Note: the PDK is modified. The flow below ran on ASAP7 with modified .lib files, in which the cells' delays, pin capacitances and power were randomly rescaled. The results are therefore not those of the original ASAP7. The other PDK files (.lef, .gds, wire RC) are unchanged.

===== config.mk =====
export PLATFORM = asap7
export DESIGN_NAME = riscv_issue_ctrl
export DESIGN_NICKNAME = d
export VERILOG_FILES = /design/src/rtl/riscv_issue_ctrl.sv
export SDC_FILE = /design/constraint.sdc
export NUM_CORES = 1
export LEC_CHECK = 0
export ABC_AREA = 1
export BUFFER_PORTS_ARGS = -buffer_cell BUFx4_ASAP7_75t_R
export CAP_MARGIN = 20
export CORE_MARGIN = 1
export CORE_UTILIZATION = 50
export CORNER = TC
export DETAILED_ROUTE_END_ITERATION = 16
export PLACE_DENSITY = 0.71
export REMOVE_ABC_BUFFERS = 1
export SLEW_MARGIN = 40
export SYNTH_ARGS = -nofsm -noshare
export SYNTH_HDL_FRONTEND = slang
export SYNTH_SLANG_ARGS = --single-unit
export TC_NLDM_LIB_FILES = /design/modified/asap7sc7p5t_AO_RVT_TT_nldm_211120.lib /design/modified/asap7sc7p5t_INVBUF_RVT_TT_nldm_220122.lib /design/modified/asap7sc7p5t_OA_RVT_TT_nldm_211120.lib /design/modified/asap7sc7p5t_SIMPLE_RVT_TT_nldm_211120.lib /design/modified/asap7sc7p5t_SEQ_RVT_TT_nldm_220123.lib

===== constraint.sdc =====
# times in ps, capacitances in fF
create_clock -name clk -period 530 [get_ports clk]
set_input_delay 79.5 -clock clk [delete_from_list [all_inputs] [get_ports clk]]
set_output_delay 79.5 -clock clk [all_outputs]
set_load 0.5 [all_outputs]

===== src/rtl/riscv_issue_ctrl.sv =====
// ---------------------------------------------------------------------------
// riscv_issue_ctrl
//
// Instruction buffer and issue sequencer for the R-type datapath. Words are
// loaded into an internal RAM while idle. A start request then walks the
// buffer in order. Each word is fetched, decoded into its R-type fields and
// offered to the ALU over a valid/ready handshake. The sequencer reports
// completion with a one-cycle done pulse. It stops in an error state when it
// fetches a word whose opcode is not R-type.
//
// Ports
//   clk, rst        clock and synchronous active-high reset
//   clear           empty the buffer (IDLE) / leave ERROR
//   load_valid/load_data/load_ready   word load handshake (IDLE only)
//   start           run the buffered program (IDLE only)
//   issue_valid/issue_ready           issue handshake towards the ALU
//   opcode, rd, funct3, rs1, rs2, funct7   registered decoded fields
//   issue_pc        buffer index of the instruction being issued
//   instr_count     number of buffered words (0..DEPTH)
//   busy            fetching or issuing
//   done            one-cycle completion pulse
//   error           illegal opcode seen; err_pc holds its index
// ---------------------------------------------------------------------------
module riscv_issue_ctrl #(
  parameter int WIDTH = 32,
  parameter int DEPTH = 32,
  parameter int AW    = 5
) (
  input  logic             clk,
  input  logic             rst,
  input  logic             clear,
  input  logic             load_valid,
  input  logic [WIDTH-1:0] load_data,
  output logic             load_ready,
  input  logic             start,
  output logic             issue_valid,
  input  logic             issue_ready,
  output logic [6:0]       opcode,
  output logic [4:0]       rd,
  output logic [2:0]       funct3,
  output logic [4:0]       rs1,
  output logic [4:0]       rs2,
  output logic [6:0]       funct7,
  output logic [AW-1:0]    issue_pc,
  output logic [AW:0]      instr_count,
  output logic             busy,
  output logic             done,
  output logic             error,
  output logic [AW-1:0]    err_pc
);

  localparam logic [6:0]    OP_RTYPE  = 7'b0110011;
  localparam logic [AW:0]   CNT_ONE   = {{AW{1'b0}}, 1'b1};
  localparam logic [AW-1:0] PC_ONE    = {{(AW-1){1'b0}}, 1'b1};
  localparam logic [AW:0]   CNT_FULL  = (AW+1)'(DEPTH);

  typedef enum logic [2:0] {
    S_IDLE,
    S_FETCH,
    S_ISSUE,
    S_DONE,
    S_ERROR
  } state_t;

  state_t           state_reg, state_next;
  logic [AW:0]      count_reg, count_next;
  logic [AW-1:0]    pc_reg, pc_next;
  logic [AW-1:0]    err_pc_reg, err_pc_next;
  logic [AW-1:0]    issue_pc_reg, issue_pc_next;
  logic [WIDTH-1:0] word_reg, word_next;

  // Instruction buffer: plain array with a registered read port so it maps
  // onto block RAM. Not reset.
  logic [WIDTH-1:0] mem [DEPTH];
  logic [WIDTH-1:0] rd_data_reg;

  logic load_fire;
  logic last_instr;

  // pc is widened to count's width so a full buffer (count == DEPTH)
  // compares correctly against the last index.
  assign last_instr = ({1'b0, pc_reg} == (count_reg - CNT_ONE));
  assign load_fire  = load_valid && load_ready;

  // -------------------------------------------------------------------------
  // Buffer RAM
  // -------------------------------------------------------------------------
  // Loads only happen in IDLE, so the write port never collides with a fetch.
  always_ff @(posedge clk) begin
    if (load_fire) begin
      mem[count_reg[AW-1:0]] <= load_data;
    end
  end

  // The read address is the next pc. The word for a FETCH cycle is therefore
  // already in rd_data_reg when FETCH starts. The opcode check can then be
  // made in the FETCH cycle itself, keeping the 2-cycle issue cadence.
  always_ff @(posedge clk) begin
    rd_data_reg <= mem[pc_next];
  end

  // -------------------------------------------------------------------------
  // State and datapath registers
  // -------------------------------------------------------------------------
  always_ff @(posedge clk) begin
    if (rst) begin
      state_reg    <= S_IDLE;
      count_reg    <= '0;
      pc_reg       <= '0;
      err_pc_reg   <= '0;
      issue_pc_reg <= '0;
      word_reg     <= '0;
    end else begin
      state_reg    <= state_next;
      count_reg    <= count_next;
      pc_reg       <= pc_next;
      err_pc_reg   <= err_pc_next;
      issue_pc_reg <= issue_pc_next;
      word_reg     <= word_next;
    end
  end

  // -------------------------------------------------------------------------
  // Next-state and output logic
  // -------------------------------------------------------------------------
  always_comb begin
    state_next    = state_reg;
    count_next    = count_reg;
    pc_next       = pc_reg;
    err_pc_next   = err_pc_reg;
    issue_pc_next = issue_pc_reg;
    word_next     = word_reg;
    load_ready    = 1'b0;
    issue_valid   = 1'b0;
    busy          = 1'b0;
    done          = 1'b0;
    error         = 1'b0;

    case (state_reg)
      S_IDLE: begin
        // A word offered together with start or clear is not taken, so a
        // run never starts on a half-updated count.
        load_ready = (count_reg < CNT_FULL) && !start && !clear;
        if (clear) begin
          count_next = '0;
        end else if (start) begin
          pc_next = '0;
          if (count_reg == '0) begin
            state_next = S_DONE;
          end else begin
            state_next = S_FETCH;
          end
        end else if (load_valid && (count_reg < CNT_FULL)) begin
          count_next = count_reg + CNT_ONE;
        end
      end

      S_FETCH: begin
        busy          = 1'b1;
        // Fields are captured even for an illegal word so the offending
        // encoding stays visible on the field outputs while in ERROR.
        word_next     = rd_data_reg;
        issue_pc_next = pc_reg;
        if (rd_data_reg[6:0] != OP_RTYPE) begin
          err_pc_next = pc_reg;
          state_next  = S_ERROR;
        end else begin
          state_next  = S_ISSUE;
        end
      end

      S_ISSUE: begin
        busy        = 1'b1;
        issue_valid = 1'b1;
        if (issue_ready) begin
          if (last_instr) begin
            state_next = S_DONE;
          end else begin
            pc_next    = pc_reg + PC_ONE;
            state_next = S_FETCH;
          end
        end
      end

      S_DONE: begin
        done       = 1'b1;
        pc_next    = '0;
        state_next = S_IDLE;
      end

      S_ERROR: begin
        error = 1'b1;
        if (clear) begin
          count_next = '0;
          pc_next    = '0;
          state_next = S_IDLE;
        end
      end

      default: begin
        state_next = S_IDLE;
      end
    endcase
  end

  // -------------------------------------------------------------------------
  // Field outputs: slices of the registered instruction word
  // -------------------------------------------------------------------------
  assign opcode      = word_reg[6:0];
  assign rd          = word_reg[11:7];
  assign funct3      = word_reg[14:12];
  assign rs1         = word_reg[19:15];
  assign rs2         = word_reg[24:20];
  assign funct7      = word_reg[31:25];
  assign issue_pc    = issue_pc_reg;
  assign err_pc      = err_pc_reg;
  assign instr_count = count_reg;

endmodule


===== asap7_excerpts/config.mk =====
# From asap7/config.mk (excerpt)
# A value set with ?= is a default, which the design's own settings replace.
export DONT_USE_CELLS          = *x1p*_ASAP7* *xp*_ASAP7*
export DONT_USE_CELLS          += SDF* ICG*
export IO_PLACER_H             ?= M4
export IO_PLACER_V             ?= M5
export MIN_ROUTING_LAYER       ?= M2
export MIN_CLK_ROUTING_LAYER   ?= M4
export MAX_ROUTING_LAYER       ?= M7

===== asap7_excerpts/tech.lef =====
# From asap7/lef/asap7_tech_1x_201209.lef (excerpt)
LAYER M2
  TYPE ROUTING ;
  DIRECTION HORIZONTAL ;
  WIDTH 0.018 ;
  PITCH 0.045 0.036 ;
END M2
LAYER M3
  TYPE ROUTING ;
  DIRECTION VERTICAL ;
  PITCH 0.036 ;
  WIDTH 0.018 ;
END M3
LAYER M4
  TYPE ROUTING ;
  DIRECTION HORIZONTAL ;
  PITCH 0.048 ;
  WIDTH 0.024 ;
END M4
LAYER M5
  TYPE ROUTING ;
  DIRECTION VERTICAL ;
  PITCH 0.048 ;
  WIDTH 0.024 ;
END M5
LAYER M6
  TYPE ROUTING ;
  DIRECTION HORIZONTAL ;
  PITCH 0.064 ;
  WIDTH 0.032 ;
END M6
LAYER M7
  TYPE ROUTING ;
  DIRECTION VERTICAL ;
  PITCH 0.064 ;
  WIDTH 0.032 ;
  TYPE ROUTING ;
  DIRECTION VERTICAL ;
END M7
# From asap7/lef/asap7sc7p5t_28_R_1x_220121a.lef (excerpt)
SITE asap7sc7p5t
  CLASS CORE ;
  SIZE 0.054 BY 0.270 ;
END asap7sc7p5t

===== asap7_excerpts/setRC.tcl =====
# From asap7/setRC.tcl (excerpt)
# Resistance in kohm and capacitance in fF, per um of wire. Final timing uses extracted values instead.
set_layer_rc -layer M2 -resistance 4.62311E-02 -capacitance 1.84542E-01
set_layer_rc -layer M3 -resistance 3.63251E-02 -capacitance 1.53955E-01
set_layer_rc -layer M4 -resistance 2.03083E-02 -capacitance 1.89434E-01
set_layer_rc -layer M5 -resistance 1.93005E-02 -capacitance 1.71593E-01
set_layer_rc -layer M6 -resistance 1.18619E-02 -capacitance 1.76146E-01
set_layer_rc -layer M7 -resistance 1.25311E-02 -capacitance 1.47030E-01
set_wire_rc -signal -resistance 3.23151E-02 -capacitance 1.73323E-01
set_wire_rc -clock -resistance 5.13971E-02 -capacitance 1.44549E-01

===== asap7_excerpts/modified/cells.lib =====
/* modified .lib (not the original values) */
/* An excerpt, not the whole library; the values are the modified ones that the flow read. It holds,
   for a selection of cell families, the type with the most instances after synthesis (run 1). Some
   cells of the worst setup path after synthesis (run 1) are included. Some of that path's arcs have
   their delay table, with only the index points near the path's slews and loads. Where several
   tables fit an arc's edges, the slowest sets its delay; tables that set no delay on this path are
   left out. The other tables are samples, cut to their first index points. Units and nominal
   conditions, the same in each file, are given once. Everything else is left out. */
/* /design/modified/asap7sc7p5t_AO_RVT_TT_nldm_211120.lib (modified) */
library (asap7sc7p5t_AO_RVT_TT_nldm_211120) {
  delay_model : table_lookup;
  capacitive_load_unit (1,ff);
  leakage_power_unit : "1pW";
  time_unit : "1ps";
  voltage_unit : "1V";
  input_threshold_pct_fall : 50;
  input_threshold_pct_rise : 50;
  nom_voltage : 0.7;
  output_threshold_pct_fall : 50;
  output_threshold_pct_rise : 50;
  slew_lower_threshold_pct_fall : 10;
  slew_lower_threshold_pct_rise : 10;
  slew_upper_threshold_pct_fall : 90;
  slew_upper_threshold_pct_rise : 90;
  lu_table_template (delay_template_7x7_x1) {
    variable_1 : input_net_transition;
    variable_2 : total_output_net_capacitance;
  }
  power_lut_template (power_template_7x7_x1) {
    variable_1 : input_transition_time;
    variable_2 : total_output_net_capacitance;
  }
  cell (AO21x1_ASAP7_75t_R) {
    area : 0.08748;
    leakage_power () {
      value : 72.7998;
    }
    pin (Y) {
      direction : output;
      function : "(A1 * A2) + (B)";
      timing () {
        related_pin : "B";
        timing_sense : positive_unate;
        timing_type : combinational;
        when : "(!A1 * A2)";
        cell_fall (delay_template_7x7_x1) {
          index_1 ("10, 20, 40");
          index_2 ("0.72, 1.44, 2.88, 5.76");
          values ( \
            "33.7494, 38.4181, 46.4713, 61.2782", \
            "37.6646, 42.3024, 50.3688, 65.1867", \
            "44.2808, 49.0749, 57.2725, 72.1652" \
          );
        }
      }
      internal_power () {
        related_pin : "B";
        when : "(!A1 * !A2)";
        rise_power (power_template_7x7_x1) {
          index_1 ("5, 10, 20");
          index_2 ("0.72, 1.44, 2.88");
          values ( \
            "0.093997, 0.0977672, 0.100854", \
            "0.0901282, 0.0936854, 0.0968855", \
            "0.0863375, 0.0893355, 0.0933739" \
          );
        }
      }
    }
    pin (A1) {
      direction : input;
      capacitance : 0.617188;
    }
    pin (A2) {
      direction : input;
      capacitance : 0.632722;
    }
    pin (B) {
      direction : input;
      capacitance : 0.633518;
    }
  }
}
/* /design/modified/asap7sc7p5t_INVBUF_RVT_TT_nldm_220122.lib (modified) */
library (asap7sc7p5t_INVBUF_RVT_TT_nldm_211120) {
  lu_table_template (delay_template_7x7_x1) {
    variable_1 : input_net_transition;
    variable_2 : total_output_net_capacitance;
  }
  cell (BUFx2_ASAP7_75t_R) {
    area : 0.0729;
    leakage_power () {
      value : 118.691;
    }
    pin (Y) {
      direction : output;
      function : "A";
    }
    pin (A) {
      direction : input;
      capacitance : 0.699905;
    }
  }
  cell (BUFx3_ASAP7_75t_R) {
    area : 0.08748;
    pin (Y) {
      direction : output;
      function : "A";
      timing () {
        related_pin : "A";
        timing_sense : positive_unate;
        timing_type : combinational;
        cell_fall (delay_template_7x7_x1) {
          index_1 ("10, 20, 40, 80");
          index_2 ("5.76, 11.52, 23.04, 46.08");
          values ( \
            "37.9448, 48.3541, 68.162, 107.274", \
            "43.6376, 53.7827, 73.5724, 112.643", \
            "53.6919, 64.1399, 83.743, 122.748", \
            "67.6932, 78.4986, 98.294, 137.314" \
          );
        }
      }
    }
    pin (A) {
      direction : input;
      capacitance : 0.824763;
    }
  }
  cell (INVx1_ASAP7_75t_R) {
    area : 0.04374;
    leakage_power () {
      value : 28.6489;
    }
    pin (Y) {
      direction : output;
      function : "!A";
      timing () {
        related_pin : "A";
        timing_sense : negative_unate;
        timing_type : combinational;
        cell_fall (delay_template_7x7_x1) {
          index_1 ("20, 40, 80, 160");
          index_2 ("0.72, 1.44");
          values ( \
            "15.1592, 20.0615", \
            "19.9035, 26.7339", \
            "26.0363, 35.5769", \
            "33.7777, 46.8584" \
          );
        }
      }
    }
    pin (A) {
      direction : input;
      capacitance : 0.582732;
    }
  }
}
/* /design/modified/asap7sc7p5t_OA_RVT_TT_nldm_211120.lib (modified) */
library (asap7sc7p5t_OA_RVT_TT_nldm_211120) {
  lu_table_template (delay_template_7x7_x1) {
    variable_1 : input_net_transition;
    variable_2 : total_output_net_capacitance;
  }
  cell (OAI21x1_ASAP7_75t_R) {
    area : 0.11664;
    leakage_power () {
      value : 58.8357;
    }
    pin (Y) {
      direction : output;
      function : "(!A1 * !A2) + (!B)";
      timing () {
        related_pin : "A1";
        timing_sense : negative_unate;
        timing_type : combinational;
        cell_rise (delay_template_7x7_x1) {
          index_1 ("40, 80");
          index_2 ("0.72, 1.44, 2.88");
          values ( \
            "30.4092, 36.6436, 47.2555", \
            "40.0006, 48.1973, 62.3304" \
          );
        }
      }
    }
    pin (A1) {
      direction : input;
      capacitance : 1.19027;
    }
    pin (A2) {
      direction : input;
      capacitance : 1.01917;
    }
    pin (B) {
      direction : input;
      capacitance : 1.33824;
    }
  }
}
/* /design/modified/asap7sc7p5t_SIMPLE_RVT_TT_nldm_211120.lib (modified) */
library (asap7sc7p5t_SIMPLE_RVT_TT_nldm_211120) {
  lu_table_template (delay_template_7x7_x1) {
    variable_1 : input_net_transition;
    variable_2 : total_output_net_capacitance;
  }
  power_lut_template (power_template_7x7_x1) {
    variable_1 : input_transition_time;
    variable_2 : total_output_net_capacitance;
  }
  cell (AND3x1_ASAP7_75t_R) {
    area : 0.08748;
    leakage_power () {
      value : 61.4636;
    }
    pin (Y) {
      direction : output;
      function : "(A * B * C)";
      timing () {
        related_pin : "B";
        timing_sense : positive_unate;
        timing_type : combinational;
        cell_fall (delay_template_7x7_x1) {
          index_1 ("10, 20, 40, 80");
          index_2 ("1.44, 2.88");
          values ( \
            "16.1792, 20.3339", \
            "19.0727, 23.2335", \
            "23.4986, 27.7533", \
            "29.5439, 33.8872" \
          );
        }
      }
    }
    pin (A) {
      direction : input;
      capacitance : 0.825657;
    }
    pin (B) {
      direction : input;
      capacitance : 0.774221;
    }
    pin (C) {
      direction : input;
      capacitance : 0.773206;
    }
  }
  cell (NAND2x1_ASAP7_75t_R) {
    area : 0.08748;
    leakage_power () {
      value : 37.4066;
    }
    pin (Y) {
      direction : output;
      function : "(!A) + (!B)";
      timing () {
        related_pin : "A";
        timing_sense : negative_unate;
        timing_type : combinational;
        cell_rise (delay_template_7x7_x1) {
          index_1 ("5, 10, 20");
          index_2 ("0.72, 1.44, 2.88");
          values ( \
            "15.2543, 19.6117, 28.1105", \
            "17.776, 22.2764, 30.7468", \
            "23.1535, 27.5691, 36.1445" \
          );
        }
      }
    }
    pin (A) {
      direction : input;
      capacitance : 1.33675;
    }
    pin (B) {
      direction : input;
      capacitance : 1.33695;
    }
  }
  cell (NOR2x1_ASAP7_75t_R) {
    area : 0.08748;
    leakage_power () {
      value : 45.9552;
    }
    pin (Y) {
      direction : output;
      function : "(!A * !B)";
      internal_power () {
        related_pin : "B";
        rise_power (power_template_7x7_x1) {
          index_1 ("5, 10");
          index_2 ("0.72, 1.44, 2.88");
          values ( \
            "0.221239, 0.225574, 0.22869", \
            "0.214224, 0.220896, 0.222747" \
          );
        }
      }
    }
    pin (A) {
      direction : input;
      capacitance : 1.21165;
    }
    pin (B) {
      direction : input;
      capacitance : 1.23079;
    }
  }
  cell (NOR2x2_ASAP7_75t_R) {
    area : 0.1458;
    pin (Y) {
      direction : output;
      function : "(!A * !B)";
      timing () {
        related_pin : "B";
        timing_sense : negative_unate;
        timing_type : combinational;
        cell_rise (delay_template_7x7_x1) {
          index_1 ("20, 40");
          index_2 ("5.76, 11.52");
          values ( \
            "24.838, 37.7994", \
            "31.8619, 45.1867" \
          );
        }
      }
    }
    pin (A) {
      direction : input;
      capacitance : 2.33626;
    }
    pin (B) {
      direction : input;
      capacitance : 2.4815;
    }
  }
  cell (OR3x1_ASAP7_75t_R) {
    area : 0.08748;
    leakage_power () {
      value : 49.3933;
    }
    pin (Y) {
      direction : output;
      function : "(A) + (B) + (C)";
      timing () {
        related_pin : "B";
        timing_sense : positive_unate;
        timing_type : combinational;
        cell_rise (delay_template_7x7_x1) {
          index_1 ("5, 10, 20");
          index_2 ("0.72, 1.44, 2.88");
          values ( \
            "12.7282, 15.5561, 20.9223", \
            "14.3189, 17.142, 22.5149", \
            "17.1087, 19.9514, 25.3378" \
          );
        }
      }
    }
    pin (A) {
      direction : input;
      capacitance : 0.692066;
    }
    pin (B) {
      direction : input;
      capacitance : 0.647083;
    }
    pin (C) {
      direction : input;
      capacitance : 0.647417;
    }
  }
  cell (XOR2x2_ASAP7_75t_R) {
    area : 0.16038;
    leakage_power () {
      value : 196.222;
    }
    pin (Y) {
      direction : output;
      function : "(A * !B) + (!A * B)";
      timing () {
        related_pin : "A";
        timing_sense : positive_unate;
        timing_type : combinational;
        when : "!B";
        cell_rise (delay_template_7x7_x1) {
          index_1 ("5, 10, 20");
          index_2 ("1.44, 2.88, 5.76");
          values ( \
            "20.1577, 23.5763, 29.4353", \
            "21.2133, 24.6296, 30.4885", \
            "23.1706, 26.571, 32.4094" \
          );
        }
      }
    }
    pin (A) {
      direction : input;
      capacitance : 0.90242;
    }
    pin (B) {
      direction : input;
      capacitance : 0.95259;
    }
  }
}
/* /design/modified/asap7sc7p5t_SEQ_RVT_TT_nldm_220123.lib (modified) */
library (asap7sc7p5t_SEQ_RVT_TT_nldm_220123) {
  lu_table_template (delay_template_7x7) {
    variable_1 : input_net_transition;
    variable_2 : total_output_net_capacitance;
  }
  power_lut_template (passive_power_template_7x1) {
    variable_1 : input_transition_time;
  }
  cell (DFFHQNx1_ASAP7_75t_R) {
    area : 0.2916;
    leakage_power () {
      value : 202.169;
    }
    pin (QN) {
      direction : output;
      function : "IQN";
      timing () {
        related_pin : "CLK";
        timing_sense : non_unate;
        timing_type : rising_edge;
        cell_rise (delay_template_7x7) {
          index_1 ("5, 10, 20");
          index_2 ("1.44, 2.88, 5.76, 11.52");
          values ( \
            "70.9091, 81.782, 100.013, 132.393", \
            "73.2809, 84.1561, 102.385, 134.765", \
            "77.7467, 88.6206, 106.851, 139.23" \
          );
        }
      }
    }
    pin (CLK) {
      direction : input;
      capacitance : 0.66463;
      internal_power () {
        when : "(!D * !QN)";
        fall_power (passive_power_template_7x1) {
          index_1 ("5, 10");
          values ( \
            "0.711558, 0.707302" \
          );
        }
      }
    }
    pin (D) {
      direction : input;
      capacitance : 0.782351;
    }
    ff (IQN,IQNN) {
      clocked_on : "CLK";
      next_state : "!D";
    }
  }
}

# results with the modified .lib
## Cells and area after synthesis (run 1), for the excerpt's cell types

Cells by type:

| cell type | number | area of all instances (um^2) |
|---|---|---|
| DFFHQNx1 | 1112 | 324.259 |
| AO21x1 | 1061 | 92.816 |
| NOR2x1 | 1033 | 90.367 |
| OR3x1 | 835 | 73.046 |
| AND3x1 | 701 | 61.323 |
| INVx1 | 584 | 25.544 |
| BUFx2 | 576 | 41.990 |
| OAI21x1 | 513 | 59.836 |
| BUFx3 | 49 | 4.287 |
| XOR2x2 | 14 | 2.245 |
| NAND2x1 | 4 | 0.350 |
| NOR2x2 | 2 | 0.292 |
| other types (17) | 164 | 21.170 |
| all cells | 6648 | 797.526 |

## Cell delays on the worst setup path before layout (run 1)

No wires, ideal clock.

| start of the path | value |
|---|---|
| path kind | register to register |
| clock arrival at the launching flip-flop | 0.0 ps |

Arcs:

| cell type | timing arc | edges | input transition (ps) | fanout | output load (fF) | cell delay (ps) | arrival at the output (ps) |
|---|---|---|---|---|---|---|---|
| DFFHQNx1 | CLK->QN | rise->rise | 0.0 | 6 | 4.87 | 92.0 | 92.0 |
| INVx1 | A->Y | rise->fall | 73.3 | 2 | 1.42 | 33.8 | 125.8 |
| AND3x1 | B->Y | fall->fall | 38.2 | 3 | 2.33 | 25.7 | 151.5 |
| AO21x1 | B->Y | fall->fall | 16.2 | 1 | 2.47 | 46.6 | 198.1 |
| NOR2x2 | B->Y | fall->rise | 32.4 | 5 | 6.73 | 31.4 | 229.5 |
| NOR2x2 | B->Y | rise->fall | 42.8 | 8 | 6.47 | 32.2 | 261.8 |
| BUFx6f | A->Y | fall->fall | 47.1 | 10 | 8.12 | 51.1 | 312.8 |
| BUFx3 | A->Y | fall->fall | 23.7 | 10 | 8.25 | 49.9 | 362.7 |
| BUFx3 | A->Y | fall->fall | 36.0 | 10 | 11.74 | 62.4 | 425.1 |
| OAI21x1 | A1->Y | fall->rise | 48.1 | 1 | 0.82 | 33.3 | 458.5 |
| AND3x1 | A->Y | rise->rise | 37.9 | 1 | 0.69 | 25.7 | 484.2 |
| OR3x1 | A->Y | rise->rise | 11.6 | 1 | 0.77 | 14.4 | 498.6 |
| AND3x1 | B->Y | rise->rise | 10.3 | 1 | 0.63 | 20.2 | 518.8 |
| OR3x1 | B->Y | rise->rise | 11.0 | 1 | 0.74 | 14.7 | 533.5 |
| AND2x2 | B->Y | rise->rise | 10.1 | 1 | 0.78 | 16.5 | 550.0 |

| at the end point | value |
|---|---|
| arrival time | 550.0 ps |
| data required time | 508.2 ps |
| setup slack | -41.8 ps |

# results with the modified .lib
==> results.py, run 1 <==
metrics = {
    "floorplanning": {
        "rows": 147,
        "die-area_um2": 1760,
        "start_util_pct": 50.4,
        "die-height_um": 41.9,
        "io-pin-count": 91,
        "core_um2": 1580,
        "chipWidth_um": 41.9,
    },
    "finish": {
        "design_area_um2": 880,
        "final_nets": 6735,
        "multiInputGateArea_um2": 394,
        "fillCellCount": 7738,
        "final_layout_size_suffix_gt1_share_pct": 13.1,
        "final_common_cell": "DFFHQNx1",
        "largest_reg_flops": 1024,
        "n_antenna_cell": 0,
        "synthToLayoutAreaGrowth_pct": 10.3,
        "ff_latch_area_um2": 324,
        "fin_util_pct": 55.6,
        "final_cells": 7109,
        "final_cell_mix": "DFFHQNx1, AO21x1, NOR2x1",
    },
    "hold_path": {
        "hold_class": "input pin to flop",
        "whs_endpoint": "mem[7][13]",
        "hold_start": "load_data[13]",
        "min_delay_path_depth": 4,
    },
    "run_status": {
        "status": "complete, but fails checks",
        "violations": "setup timing",
    },
    "synthesis": {
        "yosys_warnings": 1,
        "ys_ff_latch": 1112,
        "synth_cells": 6648,
        "synth_area_um2": 798,
        "ys_seq_area_share_pct": 40.7,
        "synth_top_area_share_pct": 40.7,
        "synth.avg_cell_area_um2": 0.120,
        "yosys.area.top_type": "DFFHQNx1",
        "ys_types": 29,
        "synth_area_leaders": "DFFHQNx1, AO21x1, NOR2x1",
    },
    "power_and_ir_drop": {
        "powerDensity_nw_per_um2": 8510,
        "p_leak_uw": 0.714,
        "ir_worst_vdd_mv": 5.33,
    },
    "job": {
        "cap_violations": 0,
    },
    "timing": {
        "setup_tns_ps": -3614,
        "setup_violations": 43,
        "period_share_pct": 125,
        "fin_crit_ps": 662,
        "finalWorstSetupSlack_ps": -132,
        "fmax_mhz": 1510,
        "skew_ps": 25.7,
        "grt_setup_unrepaired": "true",
        "slew_violations": 0,
        "worst_pin_slew_ps": 274,
        "slew_headroom_pct": 14.5,
        "hold_violations": 0,
    },
    "setup_path": {
        "path_cells": "XOR2x1 > XOR2x2 > AND2x2 > AND3x1 > AOI21x1 > XOR2x2 > AND2x6 > BUFx24 > OAI21x1 > AND3x1 > OR3x1 > AND3x1 > OR3x1 > AND2x2",
        "crit_path_frequent_cell": "AND3x1",
        "worstSetupPathType": "flop to flop",
        "cp.arrival_ps": 849,
        "rr_startpoint": "instr_count[0]",
        "cp_top_family": "simple AND/OR/NAND/NOR gates",
        "path_max_fanout": 90,
        "startpoint_type": "flop",
        "worstRegToRegCells": 14,
        "end_kind": "flop",
        "r2r_setup_slack_ps": -132,
        "timing.rr.end": "rd_data_reg[16]",
        "crit_required_ps": 717,
        "slowest_delay_ps": 119,
        "cp_num_buf_inv": 1,
        "slowest_stage": "DFFHQNx2",
    },
    "grt": {
        "track_usage_pct": 12.8,
        "grt_pass1_wl_mm": 28.5,
        "grt-ovfl-total": 0,
        "grt_pass1_vias": 48800,
        "grt_max_degree": 91,
    },
    "place": {
        "dp_hpwl_mm": 11.8,
        "dpl.cell_count": 6769,
        "dpl_cell_area_um2": 817,
        "io_buffers": 90,
        "gp_congestion": 0.578,
    },
    "route": {
        "drt_wl_total_mm": 20.1,
        "wl_m3_mm": 9.75,
        "wl_m4_mm": 2.55,
        "vias_per_cell": 8.18,
        "ant_nets": 0,
        "first_pass_iters": 9,
        "drt_iter0_markers": 1402,
        "post_drt_wl_per_cell_um": 2.83,
        "drc": 0,
        "num_vias": 58200,
        "drt-m2-wl_mm": 7.42,
    },
    "clock_network": {
        "clockBufferDepth": 3,
        "numCtsBuffers": 55,
        "cts_tree": "built",
        "cts_root_buf": "BUFx8",
        "h-tree-depth": 2,
        "path_clk_slew_ps": 37,
        "clock_sinks": 1112,
        "clk_latency_ps": 209,
    },
}
-- where the power goes --
group / switching [uW] / internal, uW
sequential: 206 / 3570
combinational: 959 / 852
clock: 1140 / 762
total: 2310 / 5180
-- through the flow --
step / setup slack (ps) / hold slack [ps] / power (uW)
finish: -132 / 12.1 / 7490
global route: -124 / 2.20 / 7630
CTS: -105 / 1.56 / 7320
detailed placement: -83.5 / 81.1 / 5470
global placement: -80.3 / 80.8 / 5460
floorplan: -2422 / 76.0 / 4970
-- layout make-up --
cell class | instances | area share, %
Clock buffer | 77 | 2.19
Clock inverter | 24 | 0.426
Inverter | 587 | 3.00
Multi-Input combinational cell | 4282 | 44.7
Sequential cell | 1112 | 36.8
Tap cell | 368 | 1.22
Timing Repair Buffer | 659 | 11.6
-- synth_stat cells (all sizes together) --
| library cell | count |
|---|---|
| DFFHQN | 1112 |
| AO21 | 1062 |
| NOR2 | 1035 |
| OR3 | 835 |
| AND3 | 701 |
| BUF | 667 |
| INV | 587 |
| OAI21 | 513 |
| AND2 | 55 |
| AOI21 | 35 |
| XOR2 | 18 |
| OA21 | 12 |
| OA211 | 6 |
| NAND2 | 4 |
| AO32 | 2 |
| AND4 | 1 |
| AND5 | 1 |
| AOI211 | 1 |
| OAI22 | 1 |
-- timing repair --
| item | in CTS | in global routing |
|---|---|---|
| setup buffers | 22 | 18 |
| hold endpoints to repair | 1039 | 46 |
| setup endpoints to repair | 68 | 128 |
| hold buffers | 91 | 9 |
| gates cloned | 20 | 49 |
| pin swaps | 68 | 40 |
| resized for setup | 100 | 145 |
-- worst reg2reg max path, delay by kind of cell, from the launching register on --
family / cells / stage delay [ps]
compound gates: 2 / 166
xor+xnor: 3 / 104
buf+inv: 1 / 72
flops: 1 / 119
simple gates: 8 / 187
-- cells by family (layout without fill, tap and decap cells) --
| logic type | Yosys count | count (layout) | synth area share, % |
|---|---|---|---|
| AND/OR/NAND/NOR | 2632 | 2632 | 28.9 |
| AO/OA/AOI/OAI | 1632 | 1632 | 20.0 |
| buffers and inverters | 1254 | 1347 | 10.1 |
| flip-flops | 1112 | 1112 | 40.7 |
| XOR/XNOR | 18 | 18 | 0.369 |
-- how the worst max path moves through the flow --
| stage | end | cells after the start | startpoint |
|---|---|---|---|
| after floorplan | pc_reg[0] | 6 | state_reg[2] |
| after global placement | rd_data_reg[20] | 15 | instr_count[0] |
| after detailed placement | rd_data_reg[9] | 14 | clear |
| after CTS | rd_data_reg[17] | 14 | state_reg[1] |
| after global routing | rd_data_reg[30] | 16 | state_reg[2] |
| final | rd_data_reg[16] | 14 | instr_count[0] |
-- per-layer routing --
layer	share of wire (%)	track usage, %
M7	0	0
M6	0	0
M2	37	31.9
M3	48	26.4
M4	13	2.25
M5	2.0	1.73
(Power assumes the default switching activity.)
==> run 2, diff against run 1 <==
- CORE_UTILIZATION: 50 -> 57
- PLACE_DENSITY: 0.71 -> 0.78
# results with the modified .lib
==> run 2 against run 1 <==
Compared with the run above:
- the flow still finishes with violations (setup timing)
- via count up 0.14%
- flip-flop and latch count is the same
- sequential share of layout area rose by 0.062 points
- cell count increased by 0.18%
- global-route usage increased by 1.3 points
- clock-buffer cell count down 2
- fmax grew 0.24%
- register-to-register slack improved by 2 ps
- routed wire length shrank 2.8%
- hold slack worse by 2.4 ps
- clock power is essentially flat
- worst setup slack better by 1.6 ps
- critical path type unchanged
==> results.py, run 2 (synthesis results as in run 1) <==
metrics = {
    "run_status": {
        "status": "complete, but fails checks",
        "violations": "setup timing",
    },
    "setup_path": {
        "startpoint_type": "flop",
        "path_cells": "BUFx3 > AND2x4 > AND3x1 > AO21x1 > NOR2x2 > NOR2x2 > BUFx6f > BUFx12f > BUFx16f > OR3x1 > AND3x1 > OR3x1 > AND3x1 > OR3x1 > AND2x2",
        "worstSetupPathType": "flop to flop",
        "end_kind": "flop",
        "slowest_delay_ps": 100,
        "crit_required_ps": 723,
        "path_max_fanout": 31,
        "r2r_setup_slack_ps": -130,
        "cp.arrival_ps": 854,
        "slowest_stage": "DFFHQNx1",
    },
    "finish": {
        "synthToLayoutAreaGrowth_pct": 10.2,
        "final_layout_size_suffix_gt1_share_pct": 13.4,
        "largest_reg_flops": 1024,
        "design_area_um2": 879,
        "final_cell_mix": "DFFHQNx1, AO21x1, NOR2x1",
        "final_nets": 6768,
        "final_common_cell": "DFFHQNx1",
        "n_antenna_cell": 0,
    },
    "floorplanning": {
        "die-area_um2": 1550,
        "start_util_pct": 57.3,
        "chipWidth_um": 39.4,
        "core_um2": 1390,
        "rows": 138,
        "io-pin-count": 91,
        "die-height_um": 39.4,
    },
    "route": {
        "post_drt_wl_per_cell_um": 2.75,
        "vias_per_cell": 8.18,
        "drt_wl_total_mm": 19.6,
        "ant_nets": 0,
        "num_vias": 58200,
        "first_pass_iters": 6,
        "drc": 0,
        "drt_iter0_markers": 1332,
    },
    "timing": {
        "period_share_pct": 125,
        "worst_pin_slew_ps": 158,
        "fmax_mhz": 1510,
        "skew_ps": 27.3,
        "fin_crit_ps": 660,
        "grt_setup_unrepaired": "true",
        "hold_violations": 0,
        "whs_ps": 9.72,
        "setup_violations": 49,
        "finalWorstSetupSlack_ps": -130,
        "slew_headroom_pct": 50.5,
        "slew_violations": 0,
    },
    "clock_network": {
        "clk_latency_ps": 208,
        "numCtsBuffers": 54,
        "clock_sinks": 1112,
        "h-tree-depth": 2,
        "path_clk_slew_ps": 44,
        "cts_tree": "built",
        "clockBufferDepth": 3,
        "cts_root_buf": "BUFx8",
    },
    "grt": {
        "grt_max_degree": 49,
        "grt-ovfl-total": 0,
        "grt_pass1_vias": 50000,
        "track_usage_pct": 14.2,
        "grt_pass1_wl_mm": 28.3,
    },
    "power_and_ir_drop": {
        "switching_power_uw": 2310,
        "powerDensity_nw_per_um2": 8480,
        "power.internal_uw": 5140,
        "comb_power_share_pct": 23.7,
        "p_clk_share_pct": 25.6,
        "p_leak_uw": 0.707,
        "p_sw_share_pct": 31.0,
        "ir_worst_vdd_mv": 6.53,
        "seqPwrFrac_pct": 50.7,
    },
    "place": {
        "io_buffers": 90,
        "dpl_cell_area_um2": 818,
        "dp_hpwl_mm": 11.9,
        "place_ws_ps": -88.1,
        "gp_congestion": 0.584,
    },
    "hold_path": {
        "hold_class": "input pin to flop",
    },
    "job": {
        "cap_violations": 0,
    },
}
[run 2: cell types whose count changed in the layout (fill, tap and decap cells not counted), sizes merged]
cell,previous run,this run
BUF,736,765
CKINVDC,5,6
INV,606,610
NOR2,1035,1036
[run 2: worst max-delay path, delay by kind of cell (launching register included)]
family	cells	cell delay (ps)
AND/OR/NAND/NOR	10	256
buffers and inverters	4	210
flip-flops	1	100
AO/OA/AOI/OAI	1	46
[run 2: worst paths after layout]
| path | from | end | cells after the start |
|---|---|---|---|
| worst min-delay path | load_data[7] | mem[28][7] | 5 |
| worst min register to register | word_reg[10] | word_reg[10] | 1 |
| worst max-delay path | state_reg[0] | rd_data_reg[31] | 15 |
| worst max register to register | state_reg[0] | rd_data_reg[31] | 15 |
[run 2: cell type report]
class,count,area (um2)
fillers,6622,514
flip-flops and latches,1112,324
repair inverters,2,0.467
repair buffers,690,101
clock buffers,75,18.8
well taps,346,10.1
inverters,587,26.4
clock inverters,27,4.45
multi-input cells,4283,393
[run 2: stage by stage]
stage / TNS [ps] / instances / power [uW] / utilization (%)
global placement: -2571 / 6787 / 5450 / 58.7
global route: -4618 / 7122 / 7590 / 63.1
finish: -4235 / 7122 / 7450 / 63.1
floorplan: -137900 / 5981 / 4970 / -
CTS: -3533 / 7015 / 7370 / 61.8
detailed placement: -2625 / 6787 / 5460 / 58.7
[run 2: per-layer routing]
| metal | up-vias | wire length (um) | global-route usage (%) |
|---|---|---|---|
| M1 | 22100 | - | - |
| M2 | 31500 | 6760 | 35.2 |
| M3 | 4368 | 9500 | 29.1 |
| M4 | 297 | 2890 | 2.43 |
| M5 | 2 | 397 | 2.12 |
| M6 | 2 | 0 | 0.0314 |
| M7 | - | 0 | 0.0567 |
[run 2: timing repair]
item / in CTS / in global routing
gates resized for setup: 131 / 93
gates cloned: 28 / 30
endpoints found under the setup margin: 88 / 66
setup buffers: 18 / 16
endpoints found under the hold margin: 1045 / 80
hold buffers: 80 / 15
pin swaps: 35 / 38
[run 2: power by group through the flow]
| stage | Sequential (uW) | Clock [uW] | Combinational, uW |
|---|---|---|---|
| after floorplan | 3880 | 0 | 1090 |
| after global placement | 3920 | 0 | 1530 |
| after detailed placement | 3920 | 0 | 1540 |
| after CTS | 3780 | 1910 | 1680 |
| after global routing | 3790 | 1970 | 1830 |
| final | 3770 | 1910 | 1770 |
